**config.mk**
```make
export PLATFORM = ihp-sg13g2
export DESIGN_NAME = core_stage_fifo
export DESIGN_NICKNAME = d
export VERILOG_FILES = /design/src/rtl/core_stage_fifo_pkg.sv /design/src/rtl/core_stage_fifo.sv
export SDC_FILE = /design/constraint.sdc
export NUM_CORES = 1
export LEC_CHECK = 0
export BUFFER_PORTS_ARGS = -buffer_cell sg13g2_buf_2
export CORE_AREA = 20 20 126 129
export DETAILED_ROUTE_END_ITERATION = 6
export DIE_AREA = 0 0 146 149
export PLACE_DENSITY = 0.75
export SLEW_MARGIN = 10
export SYNTH_ARGS = -nofsm -noshare
export SYNTH_HDL_FRONTEND = slang
export SYNTH_SLANG_ARGS = --single-unit
```
**constraint.sdc**
```tcl
create_clock -name clk -period 3.2 [get_ports clk]
set_clock_uncertainty 0.05 [all_clocks]
set_input_delay 0.48 -clock clk [delete_from_list [all_inputs] [get_ports clk]]
set_output_delay 0.48 -clock clk [all_outputs]
set_load 0.05 [all_outputs]
```
**src/rtl/core_stage_fifo_pkg.sv**
```systemverilog
// Shared types and sizing helpers for the decoupled core stage boundaries.
// The s1->s2 payload struct and the default queue depth live here.
package core_stage_fifo_pkg;

  typedef logic [31:0] word_t;

  typedef struct packed {
    word_t pc;
    word_t instr;
    logic  pred_taken;
    logic  fetch_fault;
  } s1_to_s2_s;

  localparam int CORE_S1_S2_FIFO_DEPTH = 2;

  // Occupancy counter must represent 0..DEPTH inclusive.
  function automatic int fifo_cnt_w(input int depth);
    return $clog2(depth + 1);
  endfunction

  function automatic int fifo_ptr_w(input int depth);
    return (depth > 1) ? $clog2(depth) : 1;
  endfunction

endpackage

```
**src/rtl/core_stage_fifo.sv**
```systemverilog
// Elastic valid/ready queue between two core pipeline stages, with a flush
// that discards all stored entries. Storage is read combinationally at rd_ptr.
module core_stage_fifo
  import core_stage_fifo_pkg::*;
#(
  parameter int DEPTH  = 2,
  parameter int DATA_W = $bits(word_t)
) (
  input  logic                          clk,
  input  logic                          rst_n,
  input  logic                          flush,
  input  logic                          in_valid,
  output logic                          in_ready,
  input  logic [DATA_W-1:0]             in_data,
  output logic                          out_valid,
  input  logic                          out_ready,
  output logic [DATA_W-1:0]             out_data,
  output logic [fifo_cnt_w(DEPTH)-1:0]  count
);

  localparam int PTR_W = fifo_ptr_w(DEPTH);
  localparam int CNT_W = fifo_cnt_w(DEPTH);
  localparam logic [PTR_W-1:0] PTR_LAST = PTR_W'(DEPTH - 1);
  localparam logic [CNT_W-1:0] CNT_FULL = CNT_W'(DEPTH);

  logic [DATA_W-1:0] mem_q [DEPTH];
  logic [PTR_W-1:0]  wr_ptr_q, wr_ptr_d;
  logic [PTR_W-1:0]  rd_ptr_q, rd_ptr_d;
  logic [CNT_W-1:0]  count_q, count_d;
  logic              push, pop;

  // Explicit wrap keeps non-power-of-two depths correct.
  function automatic logic [PTR_W-1:0] ptr_inc(input logic [PTR_W-1:0] p);
    return (p == PTR_LAST) ? '0 : p + 1'b1;
  endfunction

  // in_ready deliberately ignores out_ready: a full queue never takes a push.
  assign in_ready  = (count_q != CNT_FULL) && !flush;
  assign out_valid = (count_q != '0);
  assign out_data  = mem_q[rd_ptr_q];
  assign count     = count_q;

  assign push = in_valid && in_ready;
  assign pop  = out_valid && out_ready;

  always_comb begin
    wr_ptr_d = wr_ptr_q;
    rd_ptr_d = rd_ptr_q;
    count_d  = count_q;
    if (flush) begin
      wr_ptr_d = '0;
      rd_ptr_d = '0;
      count_d  = '0;
    end else begin
      if (push) wr_ptr_d = ptr_inc(wr_ptr_q);
      if (pop)  rd_ptr_d = ptr_inc(rd_ptr_q);
      count_d = count_q + CNT_W'(push) - CNT_W'(pop);
    end
  end

  always_ff @(posedge clk or negedge rst_n) begin
    if (!rst_n) begin
      wr_ptr_q <= '0;
      rd_ptr_q <= '0;
      count_q  <= '0;
    end else begin
      wr_ptr_q <= wr_ptr_d;
      rd_ptr_q <= rd_ptr_d;
      count_q  <= count_d;
    end
  end

  always_ff @(posedge clk) begin
    if (push) mem_q[wr_ptr_q] <= in_data;
  end

`ifndef SYNTHESIS
  always_ff @(posedge clk) begin
    if (rst_n) begin
      assert (count_q <= CNT_FULL)
        else $error("core_stage_fifo: occupancy above DEPTH");
      assert (!$isunknown(out_valid) && !$isunknown(in_ready))
        else $error("core_stage_fifo: X on handshake outputs");
    end
  end

  // Upstream may withdraw in_valid, but must not change data while stalled.
  assert property (@(posedge clk) disable iff (!rst_n)
                   (in_valid && !in_ready) |=> (!in_valid || $stable(in_data)))
    else $error("core_stage_fifo: in_data changed while stalled");
`endif

endmodule

```
# Yosys cells after proc, flatten, opt, wreduce, memory -nomap -nowiden
# Memory sizes are Yosys's and may differ from the RTL's.
# Index checks and enable logic that the tools add are counted.
[classes]
n_addsub = 4
n_eq_ne = 1
n_mux = 9
reduce_logical = 7
[op_table]
columns = ["operator", "count"]
rows = [
  ["2-to-1 mux 1 bit", 8],
  ["nonzero test 2 bit", 3],
  ["logical AND 1 bit", 3],
  ["adder 1 bit (second input constant)", 2],
  ["adder 2 x 1 -> 2 bit", 1],
  ["2-to-1 mux 2 bit", 1],
  ["!= test 2 bit (second input constant)", 1],
  ["subtractor 2 x 1 -> 2 bit", 1],
  ["zero test 1 bit", 1],
]
[totals]
register_bits = 4
mem_bits_rw = 64
inputBits = 37
out_inout_bits = 36
word_cells = 25
n_memories = 1
[memory_table]
columns = ["memory", "depth", "width", "read_ports", "rd_clocked_by_memory_dff", "wr", "line_no", "text"]
rows = [
  ["mem_q", 2, 32, 1, 0, 1, "core_stage_fifo.sv:26", "logic [DATA_W-1:0] mem_q [DEPTH];"],
]

# Depth between registers and ports, before layout
# Gate-level depths: netlist of the first run.
[logic_depth]
depth_word = 6
depth_mapped = 5
depth_no_buf = 3

# Worst setup path before layout of the first run
# Ideal clock, no wire load.
[synth_path]
path_type = "register to output"
start = "register rd_ptr_q"
end = "output port out_data[0]"
t_arrival_ns = 0.822
required_time_ns = 2.670
path_slack_ns = 1.848
path_stages_with_launch = 4
n_path_buf = 2
cell_sequence = "dfrbpq_1 buf_1 buf_1 mux2_1"
[synth_via]
elab_chain_len = 1
[synth_lines]
columns = ["item", "line_no", "text"]
rows = [
  ["from (decl)", "core_stage_fifo.sv:28", "logic [PTR_W-1:0] rd_ptr_q, rd_ptr_d;"],
  ["from (signal assigned)", "core_stage_fifo.sv:68", "rd_ptr_q <= rd_ptr_d;"],
  ["memory read (2 x 32 bit)", "--", ""],
  ["to (decl)", "core_stage_fifo.sv:17", "output logic [DATA_W-1:0] out_data,"],
]
# Every way passes these cells.

# Final worst setup path of the first run
[layout_path]
start = "register rd_ptr_q"
end = "output port out_data[2]"
# Same word-level chain as after synthesis.

==> metrics.md, run 1 <==
| Metric | Value |
|---|---|
| Result of the run | complete, but fails checks |
| Violated checks | fanout limit |
| CTS H-tree lvls | 4 |
| GR Util All Layers | 0.06156 |
| Antenna-violating nets left | 0 |
| Number of placed cells counting well taps | 340 |
| Post-route cell area | 7034 sq um |
| DRC violation count after routing | 0 |
| Share of layout cells above drive strength 1 | 0.2683 |
| Post-CTS Setup Repair Bufs | 0 |
| Number of failing setup endpoints in the final timing report | 0 |
| Post-Syn Area | between 5000 and 6000 sq um |
| Gate family responsible for the most delay along the worst path | buffers and inverters |
| Number of buffer and inverter instances along the worst setup path | 3 |
| Slew HR | 0.8107 |
| Hold depth | 1 |
| Number of port buffers | 72 |
| Peak Freq | just over 500 MHz |
| Starting density of the core | 0.4904 |
| Resized Gates After CTS | 0 |
| Fraction of the cycle the final worst path needs | 0.6106 |
| Hold Path End | mem_q[0][29] |
| Worst EP arrival | 1420 ps |
| Flip-flop cell with the highest count after synthesis | dfrbpq_1 |
| Routed wire length on Metal3 | 4025 um |
| Number of buffers between clock root and the deepest sink | 2 |
| Tap cell count | 0 |
| Global-route wire length before repair | 14330 um |
| Largest fanout of any net on the critical path | 8 |
| Kind of path behind the tightest hold check | flip-flop to flip-flop |
| TritonCTS buffer count | 17 |
| Smallest hold slack | 266.0 ps |
| Placement Setup Slack | 1290 ps |
| Master cell of the clock root buffer | buf_4 |
| Number of pins exceeding their max-slew limit in the final report | 0 |
| Number of max-fanout violations in the final report | 1 |
| Post-route insts no fill | 369 |
| Final global-route overflow total | 0 |
| Pleak | 303.8 nW |
| Most numerous cell types in the synthesized netlist | mux2_1, dfrbpq_1, buf_1 |
| Syn avg cell area | 27.27 sq um |
| CTS Hold Buffers Added | 0 |
| Worst IR drop on VDD | 1925 uV |
| Metal4 WL | between 40 and 50 um |
| Final weighted congestion of routability-driven global placement | 0.5151 |
| Synth area leaders | dfrbpq_1, mux2_1, buf_8 |
| Critical Path End Type | output port |
| DPL Wire Length | 7228 um |
| Row count | 28 |
| Crit path cell chain | buf_1 -> buf_1 -> mux2_1 -> buf_2 |
| CP Launch Type | flip-flop |
| TritonCTS clock tree | done |
| Start point of the worst min-delay path | mem_q[0][29] |
| Count of distinct cell types in the synthesized netlist | 22 |
| Count of state elements after synthesis | 68 |
| Count of vias placed by the detailed router | around 1900 |
| Fin nets | 396 |
| Die area | between 20000 and 25000 sq um |
| Area of the core | 11180 sq um |
| Sequential-to-total area share from yosys stat | 0.6077 |
| Required arrival time at the worst endpoint | 2670 ps |
| Hold Vio Cnt, Final | 0 |
| Library cell with the highest instance count after synthesis | mux2_1 |
| Clk Latency, worst-skew pair | 330 ps |
| Worst Setup Slack, final | 1246 ps |
| Pin count of the biggest net entering global routing | 17 |
| Final routed wirelength across all metal layers | 9245 um |
| Clk pin slew, worst setup/hold paths | about 30 ps |
| Number of vias per cell after detailed routing | 5.041 |
| Top-level I/O count | 73 |
| Start of the worst register-to-register path | count[0] |
| Setup TNS | 0 ps |
| Top cell type by total area after synthesis | dfrbpq_1 |
| Cells on worst reg2reg path | 6 |
| Clock sink count | 68 |
| CP max-delay cell | buf_1 |
| Total number of yosys warnings | 1 |
| Post-synthesis cell count | between 200 and 250 |
| Transition time at the pin with the least slew margin | 474.8 ps |
| Floorplan die height | 149 um |
| Time the worst path needs with I/O delays and setup | 1954 ps |
| Routed wirelength normalized by instance count | 25.05 um |
| PD cells | 369.1 nW/um^2 |
| Diodes inserted | 0 |
| WL Metal2 | around 5200 um |
| 1st-pass router iterations | 4 |
| RSZ-0062 raised after global routing | no |
| Synth top area share | 0.6077 |
| Max cap viols | 0 |
| Area Growth Syn to Fin | 28.34% |
| Critical setup path kind | flip-flop to output port |
| Number of global-route vias before repair | 2125 |
| Number of antenna violations at the first check in global routing | 0 |
| Worst path max stage delay | 260 ps |
| R2r setup slk | 1580 ps |
| Dpl cell area | 6577 sq um |
| Endpoint of the most critical register-to-register path | mem_q[0][10] |
| Cell occurring most often along the worst timing path | buf_1 |
| Horizontal extent of the die | about 150 um |
| Initial DRC Count | 82 |
## placed cells by master (no fill, tap or decap)
cell,count
a21o_1,1
a21oi_1,4
and2_1,1
buf_1,12
buf_2,74
buf_4,2
buf_8,16
dfrbpq_1,68
inv_1,13
inv_2,1
mux2_1,94
mux2_2,3
nand2b_1,3
nand3_1,1
nand3b_1,2
nand4_1,1
nor2_1,3
nor2b_2,1
nor4_2,1
o21ai_1,2
or2_2,1
tiehi,64
xor2_1,1
## sequential cells by signal, summed over array words and instances (netlist names)
name      flops
wr_ptr_q      1
rd_ptr_q      1
count         2
mem_q        64
## power breakdown
group / total [mW] / internal (mW) / switching (mW)
sequential: 1.47 / 1.40 / 0.0690
clock: 0.625 / 0.387 / 0.237
combinational: 0.503 / 0.228 / 0.275
## worst max path at each step
stage               slack [ps]           end  cells past startpoint  startpoint
floorplan                 1850   out_data[0]                      3    rd_ptr_q
global placement          1330  mem_q[0][10]                      6    in_valid
detailed placement        1290   mem_q[0][5]                      6    in_valid
CTS                       1220   out_data[2]                      4    rd_ptr_q
global route              1130   out_data[5]                      4    rd_ptr_q
finish                    1250   out_data[2]                      4    rd_ptr_q
## kinds of logic after synthesis
group                     synth area share
xor gates and xnor gates          0.002648
other                             0.001324
and+or+nand+nor                    0.02714
buffers and inverters              0.02681
AOI/OAI and AO/OA                  0.01225
DFF                                 0.6077
muxes                               0.3221
## cell type report
cell class                 instances  area [sq um]
clock buffer                      17         391.9
clock inverter                    12         65.32
multi-input combinational        119          1996
fill                             559          4142
tie                               64         464.5
sequential                        68          3331
timing repair buffer              87         772.9
inverter                           2         12.70
## per-layer routing
layer / global-route usage / vias to the layer above / part of all wire
Metal5: 0 / - / 0
Metal4: 0 / 0 / 0.0049
Metal3: 0.09633 / 14 / 0.44
Metal2: 0.1583 / 812 / 0.56
Metal1: - / 1034 / -
## through the flow
stage | total power, mW | utilization
2_1_floorplan | 1.847 | -
3_3_place_gp | 1.974 | 0.5885
3_5_place_dp | 1.988 | 0.5885
4_1_cts | 2.623 | 0.6294
5_1_grt | 2.698 | 0.6294
6_report | 2.596 | 0.6294
Power figures use the tool's default switching activity.
==> run 2, diff against run 1 <==
--- a/config.mk
+++ b/config.mk
@@ -5,10 +5,11 @@
 export SDC_FILE = /design/constraint.sdc
 export NUM_CORES = 1
 export LEC_CHECK = 0
+export ABC_AREA = 1
 export BUFFER_PORTS_ARGS = -buffer_cell sg13g2_buf_2
-export CORE_AREA = 20 20 126 129
+export CORE_AREA = 20 20 128 131
 export DETAILED_ROUTE_END_ITERATION = 6
-export DIE_AREA = 0 0 146 149
+export DIE_AREA = 0 0 148 151
 export PLACE_DENSITY = 0.75
 export SLEW_MARGIN = 10
 export SYNTH_ARGS = -nofsm -noshare
==> constraint.sdc (replaced) <==
create_clock -name clk -period 1.9 [get_ports clk]
set_clock_uncertainty 0.05 [all_clocks]
set_input_delay 0.285 -clock clk [delete_from_list [all_inputs] [get_ports clk]]
set_output_delay 0.285 -clock clk [all_outputs]
set_load 0.05 [all_outputs]
==> metrics.md, run 2 <==
| Metric | Value |
|---|---|
| Crit path cell chain | buf_4 -> buf_2 -> mux2_1 -> buf_2 (was buf_1 -> buf_1 -> mux2_1 -> buf_2) |
| Max cap viols | 0 (unchanged) |
| Number of vias per cell after detailed routing | 4.854 (was 5.041) |
| Worst IR drop on VDD | 10280 uV (was 1925 uV) |
| Clk Latency, worst-skew pair | 330 ps (about the same) |
| CTS Hold Buffers Added | 0 (unchanged) |
| Starting density of the core | 0.5002 (was 0.4904) |
| Top cell type by total area after synthesis | dfrbpq_1 (unchanged) |
| Synth top area share | 0.5853 (was 0.6077) |
| DPL Wire Length | 7632 um (was 7228 um) |
| Time the worst path needs with I/O delays and setup | approximately 1600 ps |
| Post-CTS Setup Repair Bufs | 0 (unchanged) |
| Pin count of the biggest net entering global routing | 17 (unchanged) |
| Master cell of the clock root buffer | buf_4 (unchanged) |
| Post-Syn Area | 5692 sq um (was 5481 sq um) |
| Die area | 22350 sq um (was 21750 sq um) |
| CTS H-tree lvls | 4 (unchanged) |
| Area taken by flip-flops and latches | 3331 sq um (unchanged) |
| Final weighted congestion of routability-driven global placement | 0.5274 (was 0.5151) |
| TritonCTS clock tree | done (unchanged) |
| Most numerous cell types in the synthesized netlist | nand2_1, dfrbpq_1, o21ai_1 (was mux2_1, dfrbpq_1, buf_1) |
| Count of distinct cell types in the synthesized netlist | 22 (unchanged) |
| RSZ-0062 raised after global routing | no (unchanged) |
| Synth area leaders | dfrbpq_1, o21ai_1, mux2_1 (was dfrbpq_1, mux2_1, buf_8) |
| Kind of path behind the tightest hold check | input pin to flip-flop (was flip-flop to flip-flop) |
| Commonest non-fill, non-tap cells in the layout | nand2_1, buf_2, dfrbpq_1, o21ai_1, tiehi (was mux2_1, buf_2, dfrbpq_1, tiehi, buf_8) |
| Setup TNS | 0 ps (unchanged) |
| Total number of yosys warnings | 1 (unchanged) |
| Fin nets | 512 (was 396) |
| Critical setup path kind | flip-flop to output port (unchanged) |
| Number of antenna violations at the first check in global routing | 0 (unchanged) |
| Clk pin slew, worst setup/hold paths | 30 ps (about the same) |
| Routed wire length on Metal3 | 4441 um (was 4025 um) |
| Required arrival time at the worst endpoint | 1560 ps (was 2670 ps) |
| CP max-delay cell | dfrbpq_1 (was buf_1) |
| Final global-route overflow total | 0 (unchanged) |
| Transition time at the pin with the least slew margin | 231.0 ps (was 474.8 ps) |
| Slew HR | 0.9079 (was 0.8107) |
| CP Launch Type | flip-flop (unchanged) |
| Sequential-to-total area share from yosys stat | 0.5853 (was 0.6077) |
| Fill cell total of the finished layout | 598 (was 559) |
| Diodes inserted | 0 (unchanged) |
| Count of vias placed by the detailed router | 2354 (was 1860) |
| Number of max-fanout violations in the final report | 1 (unchanged) |
| Floorplan die height | 151 um (was 149 um) |
| Worst EP arrival | 1290 ps (was 1420 ps) |
| Utilization after layout | 0.6330 (was 0.6294) |
| Global route hottest layer | Metal2 (unchanged) |
| GR Util All Layers | 0.06184 (was 0.06156) |
| Horizontal extent of the die | 148 um (was 146 um) |
| Clock sink count | 68 (unchanged) |
| Cell occurring most often along the worst timing path | buf_2 (was buf_1) |
| Flip-flop cell with the highest count after synthesis | dfrbpq_1 (unchanged) |
| Tap cell count | 0 (unchanged) |
| Global-route wire length before repair | 15200 um (was 14330 um) |
| Initial DRC Count | 95 (was 82) |
| Library cell with the highest instance count after synthesis | nand2_1 (was mux2_1) |
| Number of failing setup endpoints in the final timing report | 0 (unchanged) |
| R2r setup slk | 540 ps (was 1580 ps) |
| Metal4 WL | 49 um (was 45 um) |
| Metal4 GRT Util | 0 (unchanged) |
| Number of global-route vias before repair | 2559 (was 2125) |
| Area of the core | 11380 sq um (was 11180 sq um) |
| Worst path max stage delay | 270 ps (was 260 ps) |
| Peak Freq | 616.5 MHz |
| Result of the run | complete, but fails checks (unchanged) |
| PD cells | 718.6 nW/um^2 (was 369.1 nW/um^2) |
| Global Route Metal2 Usage | 0.1521 (was 0.1583) |
| Number of buffers between clock root and the deepest sink | 2 (unchanged) |
| Post-synthesis cell count | 312 (was 201) |
| Largest register FFs | 64 (unchanged) |
| TritonCTS buffer count | 17 (unchanged) |
| 1st-pass router iterations | 4 (unchanged) |
| WL Metal2 | 5003 um (was 5173 um) |
| Number of pins exceeding their max-slew limit in the final report | 0 (unchanged) |
| Row count | 28 (unchanged) |
| Reg with most FFs | mem_q (unchanged) |
| Area taken by multi-input logic gates | 1878 sq um (was 1996 sq um) |
| Antenna-violating nets left | 0 (unchanged) |
| Violated checks | fanout limit (unchanged) |
| Number of port buffers | 72 (unchanged) |
| Area Growth Syn to Fin | 26.55% (was 28.34%) |
| DRC violation count after routing | 0 (unchanged) |
| Global routing usage on Metal3 | 0.1018 (was 0.09633) |
| Count of state elements after synthesis | 68 (unchanged) |
| Routed wirelength normalized by instance count | 19.58 um (was 25.05 um) |
| Fraction of the cycle the final worst path needs | 0.8537 |
| Pleak | 301.6 nW (was 303.8 nW) |
| Share of layout cells above drive strength 1 | 0.2082 (was 0.2683) |
| Syn avg cell area | 18.24 sq um (was 27.27 sq um) |
| Critical Path End Type | output port (unchanged) |
| Largest fanout of any net on the critical path | 8 (unchanged) |
| Hold Vio Cnt, Final | 0 (unchanged) |
| Final routed wirelength across all metal layers | 9494 um (was 9245 um) |
| Top-level I/O count | 73 (unchanged) |
| Resized Gates After CTS | 0 (unchanged) |
## run 2: cell count changes after synthesis, sizes merged, moves of 7 or more
cell   previous run  this run
nand2             0        78
o21ai             2        65
inv               2        37
buf              11        18
mux2             97        32
## run 2: critical path: cells and delay by family (launching register included)
kind	cells	cell delay (ps)
mux	1	190
flops	1	270
buf+inv	3	480
## run 2: cells by family (layout without fill, tap and decap cells)
family,after synthesis,count (layout),share of synthesized area
muxes,32,32,0.1020
DFF,68,68,0.5853
and+or+nand+nor,88,88,0.1186
AOI/OAI and AO/OA,67,67,0.1068
buffers and inverters,55,165,0.08352
other,1,64,0.001275
xor gates and xnor gates,1,1,0.002550
## run 2: cell type report
type,instances,share of cell area
clock buffer,17,0.05441
clock inverter,12,0.009068
inverter,37,0.02897
multi-input combinational,188,0.2607
sequential,68,0.4625
tie,64,0.06448
timing repair buffer,99,0.1199
## run 2: metrics by stage
stage / std cells / power [mW] / hold slack [ps] / area (sq um) / setup slack (ps)
final: 485 / 5.177 / 55.06 / 7203 / 278.0
after floorplan: 375 / 3.802 / 216.8 / 6149 / 702.9
after detailed placement: 456 / 4.158 / 230.9 / 6746 / 482.2
after global routing: 485 / 5.415 / 58.22 / 7203 / 188.3
after global placement: 456 / 4.122 / 227.5 / 6746 / 514.0
after CTS: 485 / 5.225 / 46.10 / 7203 / 240.8
## run 2: routing by layer
metal,share of wire,up-vias
Metal1,-,1334
Metal2,0.53,1010
Metal3,0.47,10
Metal4,0.0052,0
Metal5,0,-
## run 2: worst paths after layout
| kind | start | end | depth (start not counted) |
|---|---|---|---|
| setup / recovery | rd_ptr_q | out_data[20] | 4 |
| hold / removal | flush | count[0] | 2 |
| setup reg to reg | count[1] | mem_q[1][14] | 8 |
| hold reg to reg | mem_q[1][17] | mem_q[1][17] | 2 |
| max in group asynchronous | rst_n | count[1] | 1 |
| min in group asynchronous | rst_n | rd_ptr_q | 1 |
## run 2: report_power, final
| part | internal, mW | total, mW | switching, mW |
|---|---|---|---|
| Combinational | 0.477 | 1.30 | 0.821 |
| Sequential | 2.65 | 2.82 | 0.177 |
| Clock | 0.652 | 1.06 | 0.403 |
| Total | 3.78 | 5.18 | 1.40 |
==> run 3, diff against run 2 <==
--- a/config.mk
+++ b/config.mk
@@ -11,6 +11,7 @@
 export DETAILED_ROUTE_END_ITERATION = 6
 export DIE_AREA = 0 0 148 151
 export PLACE_DENSITY = 0.75
+export RECOVER_POWER = 50
 export SLEW_MARGIN = 10
 export SYNTH_ARGS = -nofsm -noshare
 export SYNTH_HDL_FRONTEND = slang
==> metrics.md, run 3 (same netlist as run 2, synthesis figures left out) <==
| Metric | Value |
|---|---|
| DRC violation count after routing | 0 (unchanged) |
| Diodes inserted | 0 (unchanged) |
| Floorplan die height | 151 um (unchanged) |
| Time the worst path needs with I/O delays and setup | 1627 ps (was 1622 ps) |
| Commonest non-fill, non-tap cell in the layout | nand2_1 |
| Critical setup path kind | flip-flop to output port (unchanged) |
| Reg with most FFs | mem_q (unchanged) |
| 1st-pass router iterations | 4 (unchanged) |
| Count of vias placed by the detailed router | 2357 (was 2354) |
| Global Route Metal2 Usage | 0.1521 (unchanged) |
| Gate family responsible for the most delay along the worst path | buffers and inverters (unchanged) |
| Result of the run | complete, but fails checks (unchanged) |
| TritonCTS clock tree | done (unchanged) |
| Fraction of the cycle the final worst path needs | 0.8562 (was 0.8537) |
| Max cap viols | 0 (unchanged) |
| Global route hottest layer | Metal2 (unchanged) |
| Internal Dissipation | 3.767 mW (was 3.775 mW) |
| Clock Power Share | 0.204 (about the same) |
| Pin count of the biggest net entering global routing | 17 (unchanged) |
| CP max-delay cell | dfrbpq_1 (unchanged) |
| Share of layout cells above drive strength 1 | 0.1794 (was 0.2082) |
| Hold Path End | count[0] (unchanged) |
| Cell occurring most often along the worst timing path | buf_2 (unchanged) |
| Starting density of the core | 0.5002 (unchanged) |
| R2r setup slk | 390 ps (was 540 ps) |
| Largest fanout of any net on the critical path | 8 (unchanged) |
| Worst path max stage delay | 280 ps (was 270 ps) |
| Top-level I/O count | 73 (unchanged) |
| Largest register FFs | 64 (unchanged) |
| Setup TNS | 0 ps (unchanged) |
| Clk pin slew, worst setup/hold paths | 30 ps (about the same) |
| Worst IR drop on VDD | 10270 uV (was 10280 uV) |
| TritonCTS buffer count | 17 (unchanged) |
| Post-CTS Setup Repair Bufs | 0 (unchanged) |
| Pleak | 302.4 nW (was 301.6 nW) |
| CTS Hold Buffers Added | 0 (unchanged) |
| Antenna-violating nets left | 0 (unchanged) |
| Post-route insts no fill | 485 (unchanged) |
| Number of failing setup endpoints in the final timing report | 0 (unchanged) |
| Number of port buffers | 72 (unchanged) |
| Area Growth Syn to Fin | 25.79% (was 26.55%) |
| Initial DRC Count | 95 (unchanged) |
| Resized Gates After CTS | 0 (unchanged) |
| Global-route wire length before repair | 15200 um (unchanged) |
| Hold Vio Cnt, Final | 0 (unchanged) |
| Final global-route overflow total | 0 (unchanged) |
| DPL Wire Length | 7632 um (unchanged) |
| CP Launch Type | flip-flop (unchanged) |
| Total net switching power | 1.397 mW (was 1.401 mW) |
| Final routed wirelength across all metal layers | 9475 um (was 9494 um) |
| Gate power share | 0.249 (was 0.251) |
| Number of buffers between clock root and the deepest sink | 2 (unchanged) |
| Row count | 28 (unchanged) |
| Hold depth | 2 (unchanged) |
| Critical Path End Type | output port (unchanged) |
| Start point of the worst min-delay path | flush (unchanged) |
| Horizontal extent of the die | 148 um (unchanged) |
| CTS H-tree lvls | 4 (unchanged) |
| Transition time at the pin with the least slew margin | 231.1 ps (was 231.0 ps) |
| Number of max-fanout violations in the final report | 1 (unchanged) |
| Clock sink count | 68 (unchanged) |
| Kind of path behind the tightest hold check | input pin to flip-flop (unchanged) |
| Global routing usage on Metal3 | 0.1018 (unchanged) |
| Routed wirelength normalized by instance count | 19.54 um (was 19.58 um) |
| Cells on worst reg2reg path | 8 (unchanged) |
| RSZ-0062 raised after global routing | no (unchanged) |
| Post-route cell area | 7160 sq um (was 7203 sq um) |
| Start of the worst register-to-register path | count[1] (unchanged) |
| Clk Latency, worst-skew pair | 330 ps (about the same) |
| Dpl cell area | 6746 sq um (unchanged) |
| Number of global-route vias before repair | 2559 (unchanged) |
| Area of the core | 11380 sq um (unchanged) |
| Number of buffer and inverter instances along the worst setup path | 3 (unchanged) |
| Peak Freq | 614.7 MHz (was 616.5 MHz) |
| Endpoint of the most critical register-to-register path | mem_q[1][19] (was mem_q[1][14]) |
| Violated checks | fanout limit (unchanged) |
| Worst EP arrival | 1290 ps (about the same) |
| Fin nets | 512 (unchanged) |
| Slew HR | 0.9078 (was 0.9079) |
| Tap cell count | 0 (unchanged) |
| Required arrival time at the worst endpoint | 1560 ps (about the same) |
| Master cell of the clock root buffer | buf_4 (unchanged) |
| Final weighted congestion of routability-driven global placement | 0.5274 (unchanged) |
| Metal4 GRT Util | 0 (unchanged) |
| Sequential fraction of design power | 0.546 (was 0.545) |
| Number of antenna violations at the first check in global routing | 0 (unchanged) |
| Crit path cell chain | buf_4 -> buf_2 -> mux2_1 -> buf_2 (unchanged) |
| Sw Share | 0.2705 (was 0.2706) |
| Number of placed cells counting well taps | 456 (unchanged) |
| Number of pins exceeding their max-slew limit in the final report | 0 (unchanged) |
| PD cells | 721.2 nW/um^2 (was 718.6 nW/um^2) |
| Number of vias per cell after detailed routing | 4.860 (was 4.854) |
| Commonest non-fill, non-tap cells in the layout | nand2_1, buf_2, dfrbpq_1, o21ai_1, tiehi (unchanged) |
| Die area | 22350 sq um (unchanged) |
| GR Util All Layers | 0.06184 (unchanged) |
==> run 3: metrics by stage <==
stage / worst slack, ps / power, mW / util / hold WS (ps)
detailed placement: 482.2 / 4.158 / 0.5928 / 230.9
floorplan: 702.9 / 3.802 / - / 216.8
CTS: 240.8 / 5.225 / 0.6330 / 46.10
global placement: 514.0 / 4.122 / 0.5928 / 227.5
finish: 273.2 / 5.164 / 0.6291 / 50.14
global route: 188.3 / 5.401 / 0.6291 / 51.37
==> run 3: area by class of cell <==
cell class	instances	area, sq um
Fill cell	606	4220
Sequential cell	68	3331
Multi-Input combinational cell	188	1854
Timing Repair Buffer	99	851.0
Tie cell	64	464.5
Clock buffer	17	391.9
Inverter	37	201.4
Clock inverter	12	65.32
==> run 3: how the worst max path moves through the flow <==
stage | cells past startpoint | endpoint | slack [ps] | from
after floorplan | 10 | count[1] | 700 | count[0]
after global placement | 8 | mem_q[1][11] | 510 | in_valid
after detailed placement | 8 | mem_q[1][15] | 480 | in_valid
after CTS | 4 | out_data[20] | 240 | rd_ptr_q
after global routing | 4 | out_data[20] | 190 | rd_ptr_q
final | 4 | out_data[20] | 270 | rd_ptr_q
==> run 3: power groups by stage <==
stage | logic, mW | registers (mW) | clock network, mW
2_1_floorplan | 1.01 | 2.79 | 0
3_3_place_gp | 1.29 | 2.83 | 0
3_5_place_dp | 1.31 | 2.85 | 0
4_1_cts | 1.32 | 2.83 | 1.08
5_1_grt | 1.41 | 2.86 | 1.13
6_report | 1.29 | 2.82 | 1.06
==> run 3: worst reg2reg max path, stage delays in order, from the launching register on <==
cell and delay [ps]:
dfrbpq_1 210, inv_1 80, nor2_1 60, nor3_1 160
nand2_1 210, buf_1 180, buf_1 160, buf_1 150
o21ai_1 110
==> run 3: per-layer routing <==
metal / wire (um) / part of all wire
Metal2: 5026 / 0.53
Metal3: 4419 / 0.47
Metal4: 28 / 0.0030
Metal5: 0 / 0
